$ cat config.mk
export PLATFORM = ihp-sg13g2
export DESIGN_NAME = frequency_detector
export DESIGN_NICKNAME = d
export VERILOG_FILES = /design/src/rtl/freq_detect_pkg.sv /design/src/rtl/edge_sync.sv /design/src/rtl/frequency_detector.sv
export SDC_FILE = /design/constraint.sdc
export NUM_CORES = 1
export LEC_CHECK = 0
export ABC_AREA = 0
export CORE_ASPECT_RATIO = 1.1
export CORE_MARGIN = 24
export CORE_UTILIZATION = 40
export DETAILED_ROUTE_END_ITERATION = 16
export DONT_BUFFER_PORTS = 1
export PLACE_DENSITY = 0.69
export SETUP_SLACK_MARGIN = 0.05
export SLEW_MARGIN = 25
export SYNTH_ARGS = -nofsm -noshare
export SYNTH_HDL_FRONTEND = slang
export SYNTH_HIERARCHICAL = 1
export SYNTH_SLANG_ARGS = --single-unit
$ cat constraint.sdc
create_clock -name clk -period 1.3 [get_ports clk]
set_input_delay 0.065 -clock clk [delete_from_list [all_inputs] [get_ports clk]]
set_output_delay 0.065 -clock clk [all_outputs]
set_load 0.1 [all_outputs]
$ cat src/rtl/freq_detect_pkg.sv
// Shared types and constants for the frequency detector: FSM state encoding,
// match-counter width and the half-period ceiling helper.
package freq_detect_pkg;

  typedef enum logic [1:0] {
    ST_IDLE    = 2'd0,
    ST_MEASURE = 2'd1,
    ST_LOCKED  = 2'd2,
    ST_FAULT   = 2'd3
  } fd_state_e;

  localparam int CODE_W_DEF = 3;
  // match counter must hold MATCH_CNT up to 7
  localparam int MATCH_W    = 3;

  // Longest legal half-period for a given code width.
  function automatic int hp_max(input int code_w);
    return 1 << code_w;
  endfunction

  localparam int HP_MAX = hp_max(CODE_W_DEF);

endpackage

$ cat src/rtl/edge_sync.sv
// Input conditioning for sigIn: optional 2-flop synchronizer followed by a
// sample/previous-sample pair whose XOR is a one-cycle edge pulse.
// FREQ_DETECT_SYNC_EN defined: synchronizer inserted (one extra cycle of lag).
module edge_sync (
  input  logic clk,
  input  logic rst,
  input  logic sig_in,
  output logic edge_pulse
);

  logic samp_q, samp_d;
  logic prev_q, prev_d;

`ifdef FREQ_DETECT_SYNC_EN
  logic meta_q, meta_d;

  // two-flop synchronizer ahead of the sample pair
  always_comb begin
    meta_d = sig_in;
    samp_d = meta_q;
    prev_d = samp_q;
  end

  // register the synchronizer and sample pair
  always_ff @(posedge clk or negedge rst) begin
    if (!rst) begin
      meta_q <= 1'b0;
      samp_q <= 1'b0;
      prev_q <= 1'b0;
    end else begin
      meta_q <= meta_d;
      samp_q <= samp_d;
      prev_q <= prev_d;
    end
  end
`else
  // input already synchronous: sample directly
  always_comb begin
    samp_d = sig_in;
    prev_d = samp_q;
  end

  // register the sample pair
  always_ff @(posedge clk or negedge rst) begin
    if (!rst) begin
      samp_q <= 1'b0;
      prev_q <= 1'b0;
    end else begin
      samp_q <= samp_d;
      prev_q <= prev_d;
    end
  end
`endif

  // both polarities of transition count as an edge
  assign edge_pulse = samp_q ^ prev_q;

endmodule

$ cat src/rtl/frequency_detector.sv
// Recovers the selector code of a divided clock by timing its half-period.
// Locks after MATCH_CNT identical consecutive measurements, flags a fault when
// no edge arrives within 2^CODE_W cycles. FREQ_DETECT_SYNC_EN (in edge_sync)
// adds an input synchronizer.
module frequency_detector
  import freq_detect_pkg::*;
#(
  parameter int CODE_W    = CODE_W_DEF,
  parameter int MATCH_CNT = 2
) (
  input  logic              clk,
  input  logic              rst,
  input  logic              sigIn,
  output logic [CODE_W-1:0] code,
  output logic              locked,
  output logic              codeStb,
  output logic              fault
);

  localparam logic [CODE_W:0]    HP_MAX_V  = (CODE_W+1)'(hp_max(CODE_W));
  localparam logic [MATCH_W-1:0] MATCH_TGT = MATCH_W'(MATCH_CNT);
  localparam logic [MATCH_W-1:0] MATCH_SAT = '1;

  logic edge_pulse;

  edge_sync u_edge_sync (
    .clk        (clk),
    .rst        (rst),
    .sig_in     (sigIn),
    .edge_pulse (edge_pulse)
  );

  fd_state_e          state_q, state_d;
  logic [CODE_W:0]    cnt_q, cnt_d;
  logic [CODE_W:0]    prev_hp_q, prev_hp_d;
  logic [MATCH_W-1:0] match_q, match_d;
  logic [CODE_W-1:0]  code_q, code_d;
  logic               locked_q, locked_d;
  logic               stb_q, stb_d;
  logic               fault_q, fault_d;

  logic [CODE_W:0]    hp;
  logic [CODE_W-1:0]  code_cand;
  logic [MATCH_W-1:0] match_nxt;
  logic               sat_now;

  // half-period counter, candidate code and next-state/output logic
  always_comb begin
    state_d   = state_q;
    prev_hp_d = prev_hp_q;
    match_d   = match_q;
    code_d    = code_q;
    locked_d  = locked_q;
    stb_d     = 1'b0;
    fault_d   = fault_q;

    if (edge_pulse)              cnt_d = '0;
    else if (cnt_q != HP_MAX_V)  cnt_d = cnt_q + (CODE_W+1)'(1);
    else                         cnt_d = cnt_q;

    hp        = cnt_q + (CODE_W+1)'(1);
    code_cand = CODE_W'(HP_MAX_V - hp);
    // saturate so a long lock cannot wrap the counter back to a lock value
    match_nxt = (hp != prev_hp_q)    ? MATCH_W'(1) :
                (match_q == MATCH_SAT) ? match_q : match_q + MATCH_W'(1);
    // edge takes priority: a saturation-cycle edge is a legal hp of 2^CODE_W
    sat_now   = !edge_pulse && (cnt_d == HP_MAX_V);

    case (state_q)
      ST_IDLE: begin
        // first edge only starts timing
        if (edge_pulse) state_d = ST_MEASURE;
      end
      ST_MEASURE: begin
        if (edge_pulse) begin
          prev_hp_d = hp;
          match_d   = match_nxt;
          if (match_nxt == MATCH_TGT) begin
            state_d  = ST_LOCKED;
            code_d   = code_cand;
            locked_d = 1'b1;
            stb_d    = 1'b1;
          end
        end else if (sat_now) begin
          state_d = ST_FAULT;
          fault_d = 1'b1;
        end
      end
      ST_LOCKED: begin
        if (edge_pulse) begin
          prev_hp_d = hp;
          match_d   = match_nxt;
          if (hp != prev_hp_q) begin
            state_d  = ST_MEASURE;
            locked_d = 1'b0;
          end
        end else if (sat_now) begin
          state_d  = ST_FAULT;
          locked_d = 1'b0;
          fault_d  = 1'b1;
        end
      end
      ST_FAULT: begin
        // counter is saturated, so this edge carries no valid hp
        if (edge_pulse) begin
          state_d   = ST_MEASURE;
          fault_d   = 1'b0;
          match_d   = '0;
          prev_hp_d = '0;
        end
      end
    endcase
  end

  // state machine, measurement state and registered outputs
  always_ff @(posedge clk or negedge rst) begin
    if (!rst) begin
      state_q   <= ST_IDLE;
      cnt_q     <= '0;
      prev_hp_q <= '0;
      match_q   <= '0;
      code_q    <= '0;
      locked_q  <= 1'b0;
      stb_q     <= 1'b0;
      fault_q   <= 1'b0;
    end else begin
      state_q   <= state_d;
      cnt_q     <= cnt_d;
      prev_hp_q <= prev_hp_d;
      match_q   <= match_d;
      code_q    <= code_d;
      locked_q  <= locked_d;
      stb_q     <= stb_d;
      fault_q   <= fault_d;
    end
  end

  assign code    = code_q;
  assign locked  = locked_q;
  assign codeStb = stb_q;
  assign fault   = fault_q;

endmodule

==> results of run 1 <==
kinds of logic after synthesis:
logic type,Yosys count
buffers and inverters,11
xor gates and xnor gates,7
and+or+nand+nor,38
muxes,4
DFF,21
AOI/OAI and AO/OA,21
layout make-up:
cell class / count / area [µm²] / area share, %
Sequential cell: 21 / 1030 / 50.1
Clock buffer: 5 / 45.4 / 2.20
Timing Repair Buffer: 23 / 198 / 9.60
Multi-Input combinational cell: 70 / 724 / 35.2
Inverter: 8 / 43.5 / 2.11
Clock inverter: 3 / 16.3 / 0.793
worst paths after layout:
check | startpoint | endpoint | slack, ps | depth (start not counted)
worst max-delay path | cnt_q[2] | locked | 130 | 6
worst min-delay path | u_edge_sync/prev_d | u_edge_sync/prev_q | 230 | 0
worst max register to register | cnt_q[2] | locked | 130 | 6
worst min register to register | u_edge_sync/prev_d | u_edge_sync/prev_q | 230 | 0
max in group asynchronous | rst | cnt_q[0] | 530 | 3
min in group asynchronous | rst | state_q[1] | 440 | 2
critical path, stage by stage (launching register included):
cell      delay, ps
dfrbpq_2        220
xnor2_1         120
mux2_1          190
o21ai_1         140
buf_2           150
and4_1          160
a21o_1           80
routing by layer:
metal   GRT usage, %  vias up  routed length, µm
Metal1             -      423                  -
Metal2          9.27      367               1830
Metal3          5.15       19               1270
Metal4         0.107        0                 67
Metal5             0        -                  0
state kept, by name, summed over array words and instances (netlist names):
| name | flops |
|---|---|
| state_q | 2 |
| cnt_q | 4 |
| codeStb | 1 |
| fault | 1 |
| match_q | 3 |
| prev_hp_q | 4 |
| u_edge_sync/prev_d | 1 |
| code | 3 |
| locked | 1 |
| u_edge_sync/prev_q | 1 |
what timing repair did:
action | in CTS | in global routing
pin swaps | 1 | 5
setup buffers | 1 | 3
hold endpoints to repair | 22 | 0
hold buffers | 2 | 0
resized for setup | 1 | 4
setup endpoints to repair | 6 | 10
synthesized netlist by cell type, drive strengths merged:
| library cell | instances | area [µm²] |
|---|---|---|
| nand2b | 5 | 45.4 |
| buf | 3 | 38.1 |
| mux2 | 4 | 72.6 |
| nor2 | 6 | 43.5 |
| o21ai | 10 | 90.7 |
| nor2b | 2 | 18.1 |
| or2 | 1 | 9.07 |
| and4 | 4 | 58.1 |
| a21o | 2 | 25.4 |
| nand2 | 9 | 65.3 |
| nand3 | 5 | 45.4 |
| nor3 | 2 | 18.1 |
| a22oi | 2 | 21.7 |
| dfrbpq | 21 | 1030 |
| and3 | 1 | 12.7 |
| nand4 | 3 | 32.7 |
| inv | 8 | 43.5 |
| xor2 | 3 | 43.5 |
| xnor2 | 4 | 58.1 |
| a21oi | 7 | 63.5 |
per-stage QoR:
stage               cells  util, %
floorplan             102        -
global placement      112     43.2
detailed placement    112     43.2
CTS                   123     45.7
global route          130     47.1
finish                130     47.1
power by group through the flow:
stage / registers (mW) / logic (mW) / clock network, mW
final: 1.19 / 0.602 / 0.229
after global routing: 1.21 / 0.650 / 0.259
after CTS: 1.19 / 0.594 / 0.237
after detailed placement: 1.20 / 0.571 / 0
after global placement: 1.19 / 0.555 / 0
after floorplan: 1.36 / 0.296 / 0
==> flow_metrics.env, run 1 <==
export IMPL_outcome="finished clean"
export IMPL_cts_buffers=5
export IMPL_postPlaceCellArea_um2=1890
export IMPL_synth_area_um2=1830
export IMPL_min_period_ps=1170
export IMPL_cp_max_fo=6
export IMPL_finalSetupViolCount=0
export IMPL_p_int_mw=1.37
export IMPL_synth_simple_gate_area_share_pct=19.0
export IMPL_arrival_ps=1260
export IMPL_hold_path_class="flop to flop"
export IMPL_fmax_ghz=0.854
export IMPL_clock_latency_ps=200
export IMPL_grt_pass1_vias=809
export IMPL_ys_seq_area_share_pct=56.1
export IMPL_syn_area_per_cell_um2=18.0
export IMPL_tightest_slew_ps=421
export IMPL_yosysWarnings=4
export IMPL_grt_max_degree=22
export IMPL_ys_ff_latch=21
export IMPL_drv_cap=0
export IMPL_grt_setup_unrepaired="false"
export IMPL_ir_drop_mv=8.74
export IMPL_power_density_nw_per_um2=981
export IMPL_combPwrFrac_pct=29.8
export IMPL_dieArea_um2=13400
export IMPL_synth_compound_area_share_pct=11.0
export IMPL_synthXorXnorAreaFrac_pct=5.54
export IMPL_mostFrequentLayoutCell="dfrbpq_1"
export IMPL_cts_sinks=21
export IMPL_power_frac_seq_pct=58.9
export IMPL_fin_crit_sh_pct=90.0
export IMPL_numPortBuffers=0
export IMPL_p_switching_mw=0.647
export IMPL_avgRoutedWirePerCell_um=24.4
export IMPL_num_rows=18
export IMPL_fin_tns_setup_ps=0
export IMPL_cts_tree="done"
export IMPL_synth_comb_area_leader="simple AND/OR/NAND/NOR gates"
export IMPL_cts_max_level=2
export IMPL_whs_ps=226
export IMPL_initial_core_util_pct=41.9
export IMPL_fill_cells=277
export IMPL_overflow=0
export IMPL_core_um2=4380
export IMPL_n_antenna_cell=0
export IMPL_hold_viol_final=0
export IMPL_num_tap_cells=0
export IMPL_synthMuxAreaShare_pct=3.96
export IMPL_switching_share_pct=32.0
export IMPL_grt_pass1_wl_um=5050
export IMPL_cts_max_path_buffers=2
export IMPL_slew_headroom_pct=83.2
export IMPL_clk_pin_slew_ps=70
export IMPL_die_w_um=113
export IMPL_total_power_mw=2.02
export IMPL_ant_nets=0
export IMPL_clock_power_share_pct=11.3
export IMPL_cp_end_kind="flop"
export IMPL_clock_skew_ps=8.82
export IMPL_final_cell_mix="19 x dfrbpq_1, 17 x buf_1, 11 x inv_1, 10 x o21ai_1, 9 x nand2_1"
export IMPL_layout_setup_ws_ps=130
export IMPL_root_buffer="buf_2"
export IMPL_io_pins=9
export IMPL_dr_first_iter_drc_count=52
export IMPL_drive_above_1_share_pct=8.46
export IMPL_grt_usage_pct=3.51
export IMPL_place_gp_congestion=0.458
export IMPL_power_leakage_nw=150
export IMPL_syn2layout_area_growth_pct=12.3
export IMPL_synth_fp_nets=105
export IMPL_via_per_inst=6.22
export IMPL_die_h_um=119
export IMPL_nets=132
export IMPL_crit_path_start_kind="flop"
export IMPL_critPathKind="flop to flop"
export IMPL_final_max_slew_violation_count=0
export IMPL_required_ps=1390
export IMPL_synth_cell_types=21
export IMPL_postSynthCellCount=102
export IMPL_dr_total_vias=809
export IMPL_stdcell_area_um2=2060
export IMPL_antenna_found_initial=0
export IMPL_dp_hpwl_um=2240
export IMPL_drt_total_wl_um=3170
export IMPL_drv_fanout=0
export IMPL_dr_pass1_iters=3
export IMPL_place_ws_ps=29.2
export IMPL_drc_errors=0
Power figures use the tool's default switching activity.
==> inputs of run 2 (changes only) <==
- ABC_AREA: 0 -> 1
- PLACE_DENSITY: 0.69 -> 0.68
==> flow_metrics.env, run 2 <==
export IMPL_outcome="finished clean"
export IMPL_synth_area_um2=1910
export IMPL_min_from="u_edge_sync/prev_d"
export IMPL_clk_pin_slew_ps=60
export IMPL_root_buffer="buf_2"
export IMPL_final_cell_count_no_fill=163
export IMPL_arrival_ps=1310
export IMPL_drv_fanout=0
export IMPL_postPlaceCellArea_um2=1940
export IMPL_die_w_um=114
export IMPL_r2r_slack_ps=60
export IMPL_synthXorXnorAreaFrac_pct=3.80
export IMPL_cp_end_kind="flop"
export IMPL_ir_drop_mv=13.1
export IMPL_final_max_slew_violation_count=0
export IMPL_cts_buffers=5
export IMPL_use_metal2_pct=7.95
export IMPL_multiInputGateArea_um2=826
export IMPL_num_rows=18
export IMPL_synth_cell_types=18
export IMPL_gr_usage_metal4_pct=0
export IMPL_cts_sinks=21
export IMPL_cts_tree="done"
export IMPL_power_density_nw_per_um2=992
export IMPL_antenna_found_initial=0
export IMPL_slew_headroom_pct=82.9
export IMPL_numPortBuffers=0
export IMPL_synthMuxAreaShare_pct=0
export IMPL_ys_seq_area_share_pct=53.9
export IMPL_ys_ff_latch=21
export IMPL_yosysWarnings=4
export IMPL_io_pins=9
export IMPL_synth_compound_area_share_pct=7.22
export IMPL_power_leakage_nw=147
export IMPL_synth_top_area_share_pct=53.9
export IMPL_synthTopCellsByCount="31 x nand2_1, 21 x dfrbpq_1, 18 x nor2_1"
export IMPL_drv_cap=0
export IMPL_final_cell_mix="25 x nand2_1, 22 x buf_1, 19 x inv_1, 18 x dfrbpq_1, 11 x nor2_1"
export IMPL_overflow=0
export IMPL_fin_crit_sh_pct=95.7
export IMPL_grt_usage_pct=3.10
export IMPL_synth_fp_nets=131
export IMPL_dr_total_vias=908
export IMPL_hold_path_class="flop to flop"
export IMPL_synthTopCellsByArea="dfrbpq_1 54%, nand2_1 12%, nor2_1 6.8%, inv_1 4.6%, o21ai_1 3.8%"
export IMPL_clock_skew_ps=6.24
export IMPL_dp_cells=135
export IMPL_clock_latency_ps=190
export IMPL_drc_errors=0
export IMPL_min_to="u_edge_sync/prev_q"
export IMPL_syn2layout_area_growth_pct=19.5
export IMPL_total_power_mw=2.26
export IMPL_synth_most_common_cell="nand2_1"
export IMPL_rr_startpoint="cnt_q[1]"
export IMPL_dr_first_iter_drc_count=54
export IMPL_die_h_um=120
export IMPL_postSynthCellCount=128
export IMPL_syn_area_per_cell_um2=14.9
export IMPL_grt_max_degree=22
export IMPL_yosys_area_top_type="dfrbpq_1"
export IMPL_num_tap_cells=0
export IMPL_grt_pass1_vias=815
export IMPL_reg2reg_to="code[1]"
export IMPL_crit_path_start_kind="flop"
export IMPL_stdcell_area_um2=2280
export IMPL_fmax_ghz=0.804
export IMPL_place_gp_congestion=0.451
export IMPL_nets=165
export IMPL_min_period_ps=1240
export IMPL_drt_total_wl_um=3290
export IMPL_synth_comb_area_leader="simple AND/OR/NAND/NOR gates"
export IMPL_grt_setup_unrepaired="true"
export IMPL_tightest_slew_ps=430
export IMPL_synthFlopType="dfrbpq_1"
export IMPL_required_ps=1360
export IMPL_cts_max_level=2
export IMPL_drive_above_1_share_pct=20.2
export IMPL_ant_nets=0
export IMPL_dr_pass1_iters=4
export IMPL_grtUsagemetal3_pct=4.81
export IMPL_cts_max_path_buffers=2
export IMPL_grt_pass1_wl_um=4560
export IMPL_place_ws_ps=-4.57
export IMPL_critPathKind="flop to flop"
export IMPL_holdPathStages=0
export IMPL_fill_cells=259
export IMPL_final_util_pct=51.0
export IMPL_synth_simple_gate_area_share_pct=28.9
export IMPL_cp_max_fo=8
export IMPL_top_usage_layer="Metal2"
export IMPL_dp_hpwl_um=2170
export IMPL_largest_registers="cnt_q (4), prev_hp_q (4)"
export IMPL_hold_viol_final=0
export IMPL_mostFrequentLayoutCell="nand2_1"
export IMPL_dieArea_um2=13700
export IMPL_avgRoutedWirePerCell_um=20.2
export IMPL_r2r_cells=10
export IMPL_finalSetupViolCount=0
export IMPL_core_um2=4470
export IMPL_via_per_inst=5.57
export IMPL_n_antenna_cell=0
export IMPL_seq_area_um2=1030
export IMPL_initial_core_util_pct=42.7
export IMPL_layout_setup_ws_ps=56.1
[run 2: cell types whose count changed in the layout (fill, tap and decap cells not counted), moves of 3 or more]
cell / before / now
nand2_1: 9 / 25
nand2_2: 0 / 9
nor2_2: 0 / 9
inv_1: 11 / 19
buf_1: 17 / 22
nor2_1: 6 / 11
and4_1: 4 / 0
mux2_1: 4 / 0
xnor2_1: 4 / 1
[run 2: area by class of cell]
| cell class | instances | share of cell area (%) |
|---|---|---|
| repair buffers | 29 | 11.9 |
| flip-flops and latches | 21 | 45.3 |
| clock inverters | 3 | 0.716 |
| multi-input cells | 89 | 36.2 |
| inverters | 16 | 3.82 |
| clock buffers | 5 | 1.99 |
[run 2: cells by family (layout without fill, tap and decap cells)]
kind of cell	Yosys count	count (layout)
simple gates	69	69
flops	21	21
buf+inv	18	53
compound gates	15	15
xor+xnor	5	5
[run 2: power breakdown]
| group | switching, mW | internal (mW) | total [mW] |
|---|---|---|---|
| clock network | 0.134 | 0.0836 | 0.218 |
| registers | 0.114 | 1.12 | 1.24 |
| logic | 0.553 | 0.255 | 0.808 |
[run 2: layer usage]
layer	vias to the layer above	wire length, µm	part of all wire, %
Metal1	489	-	-
Metal2	394	1950	59
Metal3	25	1250	38
Metal4	0	86	2.6
Metal5	-	0	0
[run 2: timing repair]
| item | CTS | global route |
|---|---|---|
| endpoints found under the hold margin | 22 | 0 |
| pin swaps | 2 | 6 |
| hold buffers | 2 | 0 |
| cloned | 0 | 0 |
| endpoints found under the setup margin | 6 | 8 |
| resized for setup | 2 | 19 |
| setup buffers | 3 | 12 |
[run 2: through the flow]
step	setup TNS (ps)	hold slack [ps]
after floorplan	0	97.2
after global placement	0	97.5
after detailed placement	-4.57	97.5
after CTS	0	228
after global routing	-50.3	227
final	0	226
[run 2: worst max-delay path by stage]
stage | from | cells past startpoint | to
4_1_cts | cnt_q[1] | 10 | code[0]
6_report | cnt_q[1] | 10 | code[1]
3_5_place_dp | cnt_q[1] | 8 | code[0]
5_1_grt | cnt_q[1] | 10 | code[1]
2_1_floorplan | cnt_q[1] | 8 | code[0]
3_3_place_gp | cnt_q[1] | 8 | code[0]
[run 2: worst max-delay path, stage by stage (launching register included)]
cell and delay [ps]:
dfrbpq_2 230, nand3_1 100, buf_4 100, nand2_2 40, nand3_1 100, nand2_2 70, nand4_1 140, nor2_2 110
buf_8 110, nor2_2 40, a21oi_1 80
==> inputs of run 3 (changes only) <==
- CORE_MARGIN: 24 -> 20
- PLACE_DENSITY: 0.68 -> default
==> flow_metrics.env, run 3 (synthesis gave the netlist of run 2 again) <==
export IMPL_core_um2=4440
export IMPL_dr_pass1_iters=4
export IMPL_cts_sinks=21
export IMPL_fin_crit_sh_pct=91.7
export IMPL_cts_buffers=5
export IMPL_cp_max_fo=8
export IMPL_drv_fanout=0
export IMPL_dp_hpwl_um=2140
export IMPL_grt_usage_pct=3.72
export IMPL_via_per_inst=5.63
export IMPL_overflow=0
export IMPL_syn2layout_area_growth_pct=16.1
export IMPL_slew_headroom_pct=83.2
export IMPL_drv_cap=0
export IMPL_numPortBuffers=0
export IMPL_antenna_found_initial=0
export IMPL_ir_drop_mv=8.18
export IMPL_drive_above_1_share_pct=18.4
export IMPL_mostFrequentLayoutCell="nand2_1"
export IMPL_io_pins=9
export IMPL_seq_area_um2=1030
export IMPL_grt_max_degree=22
export IMPL_nets=160
export IMPL_cpMostUsedCell="nor2_2"
export IMPL_holdPathStages=0
export IMPL_root_buffer="buf_2"
export IMPL_tightest_slew_ps=420
export IMPL_hold_viol_final=0
export IMPL_critPathKind="flop to flop"
export IMPL_grt_setup_unrepaired="true"
export IMPL_required_ps=1380
export IMPL_final_max_slew_violation_count=0
export IMPL_fill_cells=261
export IMPL_clock_skew_ps=11.7
export IMPL_dr_first_iter_drc_count=47
export IMPL_final_util_pct=49.9
export IMPL_clock_latency_ps=200
export IMPL_power_leakage_nw=148
export IMPL_min_period_ps=1190
export IMPL_dr_total_vias=889
export IMPL_n_antenna_cell=0
export IMPL_hold_path_class="flop to flop"
export IMPL_critPathSlowestCell="dfrbpq_2"
export IMPL_num_rows=18
export IMPL_outcome="finished clean"
export IMPL_initial_core_util_pct=43.0
export IMPL_fmax_ghz=0.839
export IMPL_r2r_cells=9
export IMPL_dieArea_um2=11900
export IMPL_die_w_um=106
export IMPL_arrival_ps=1270
export IMPL_cp_end_kind="flop"
export IMPL_cts_tree="done"
export IMPL_avgRoutedWirePerCell_um=19.7
export IMPL_grt_pass1_wl_um=4770
export IMPL_cts_max_level=2
export IMPL_cts_max_path_buffers=2
export IMPL_grt_pass1_vias=860
export IMPL_crit_path_start_kind="flop"
export IMPL_multiInputGateArea_um2=816
export IMPL_path_cells="buf_1 > xor2_1 > nand3_1 > nor2_2 > nand4_1 > nor2_2 > buf_8 > nor2_2 > a21oi_1"
export IMPL_largest_registers="cnt_q (4), prev_hp_q (4)"
export IMPL_clk_pin_slew_ps=70
export IMPL_drt_total_wl_um=3120
export IMPL_die_h_um=112
export IMPL_finalSetupViolCount=0
export IMPL_drc_errors=0
export IMPL_num_tap_cells=0
export IMPL_final_cell_mix="26 x nand2_1, 19 x inv_1, 19 x dfrbpq_1, 19 x buf_1, 11 x nor2_1"
export IMPL_cp_slowest_stage_delay_ps=240
export IMPL_place_gp_congestion=0.470
export IMPL_ant_nets=0
export IMPL_power_density_nw_per_um2=1010
export IMPL_fin_tns_setup_ps=0
## run 3: cell count changes in the layout (fill, tap and decap cells not counted), sizes merged
cell | previous run | this run
buf | 32 | 27
## run 3: cell type report
| cell class | instances | area share, % |
|---|---|---|
| Clock buffer | 5 | 2.05 |
| Clock inverter | 3 | 0.737 |
| Inverter | 16 | 3.93 |
| Multi-Input combinational cell | 89 | 36.9 |
| Sequential cell | 21 | 46.6 |
| Timing Repair Buffer | 24 | 9.83 |
## run 3: per-stage QoR
step	instance area, µm²	hold WS (ps)	worst slack [ps]	power (mW)	instances
detailed placement	1940	97.5	1.00	1.91	134
finish	2220	227	107	2.23	158
global placement	1940	97.4	43.6	1.90	134
floorplan	1910	97.2	192	1.78	128
global route	2220	232	2.38	2.35	158
CTS	2070	229	70.1	2.16	148
## run 3: timing repair
item	CTS	global route
pin swaps	2	6
endpoints found under the hold margin	22	0
setup endpoints to repair	7	8
hold buffers	2	0
resized for setup	2	14
setup buffers	4	7
## run 3: path summary, 6_finish.rpt
check	from	to	slack [ps]
worst max register to register	cnt_q[0]	code[1]	110
max in group asynchronous	rst	code[0]	460
worst max-delay path	cnt_q[0]	code[1]	110
min in group asynchronous	rst	code[1]	540
worst min register to register	u_edge_sync/prev_d	u_edge_sync/prev_q	230
worst min-delay path	u_edge_sync/prev_d	u_edge_sync/prev_q	230
## run 3: worst max-delay path: cells and delay by family (launching register included)
kind                      cells  cell delay (ps)
DFF                           1              240
AOI/OAI and AO/OA             1               60
and+or+nand+nor               5              470
buffers and inverters         2              190
xor gates and xnor gates      1              100
## run 3: report_power, final
group	total, mW	internal, mW	switching (mW)
clock	0.229	0.0840	0.145
sequential	1.23	1.12	0.114
combinational	0.768	0.231	0.537
total	2.23	1.43	0.796
## run 3: layer usage
metal	share of wire, %	track usage [%]	up-vias	wire length (µm)
Metal1	-	-	483	-
Metal2	56	9.12	396	1740
Metal3	43	6.13	10	1340
Metal4	1.0	0	0	31
Metal5	0	0	-	0
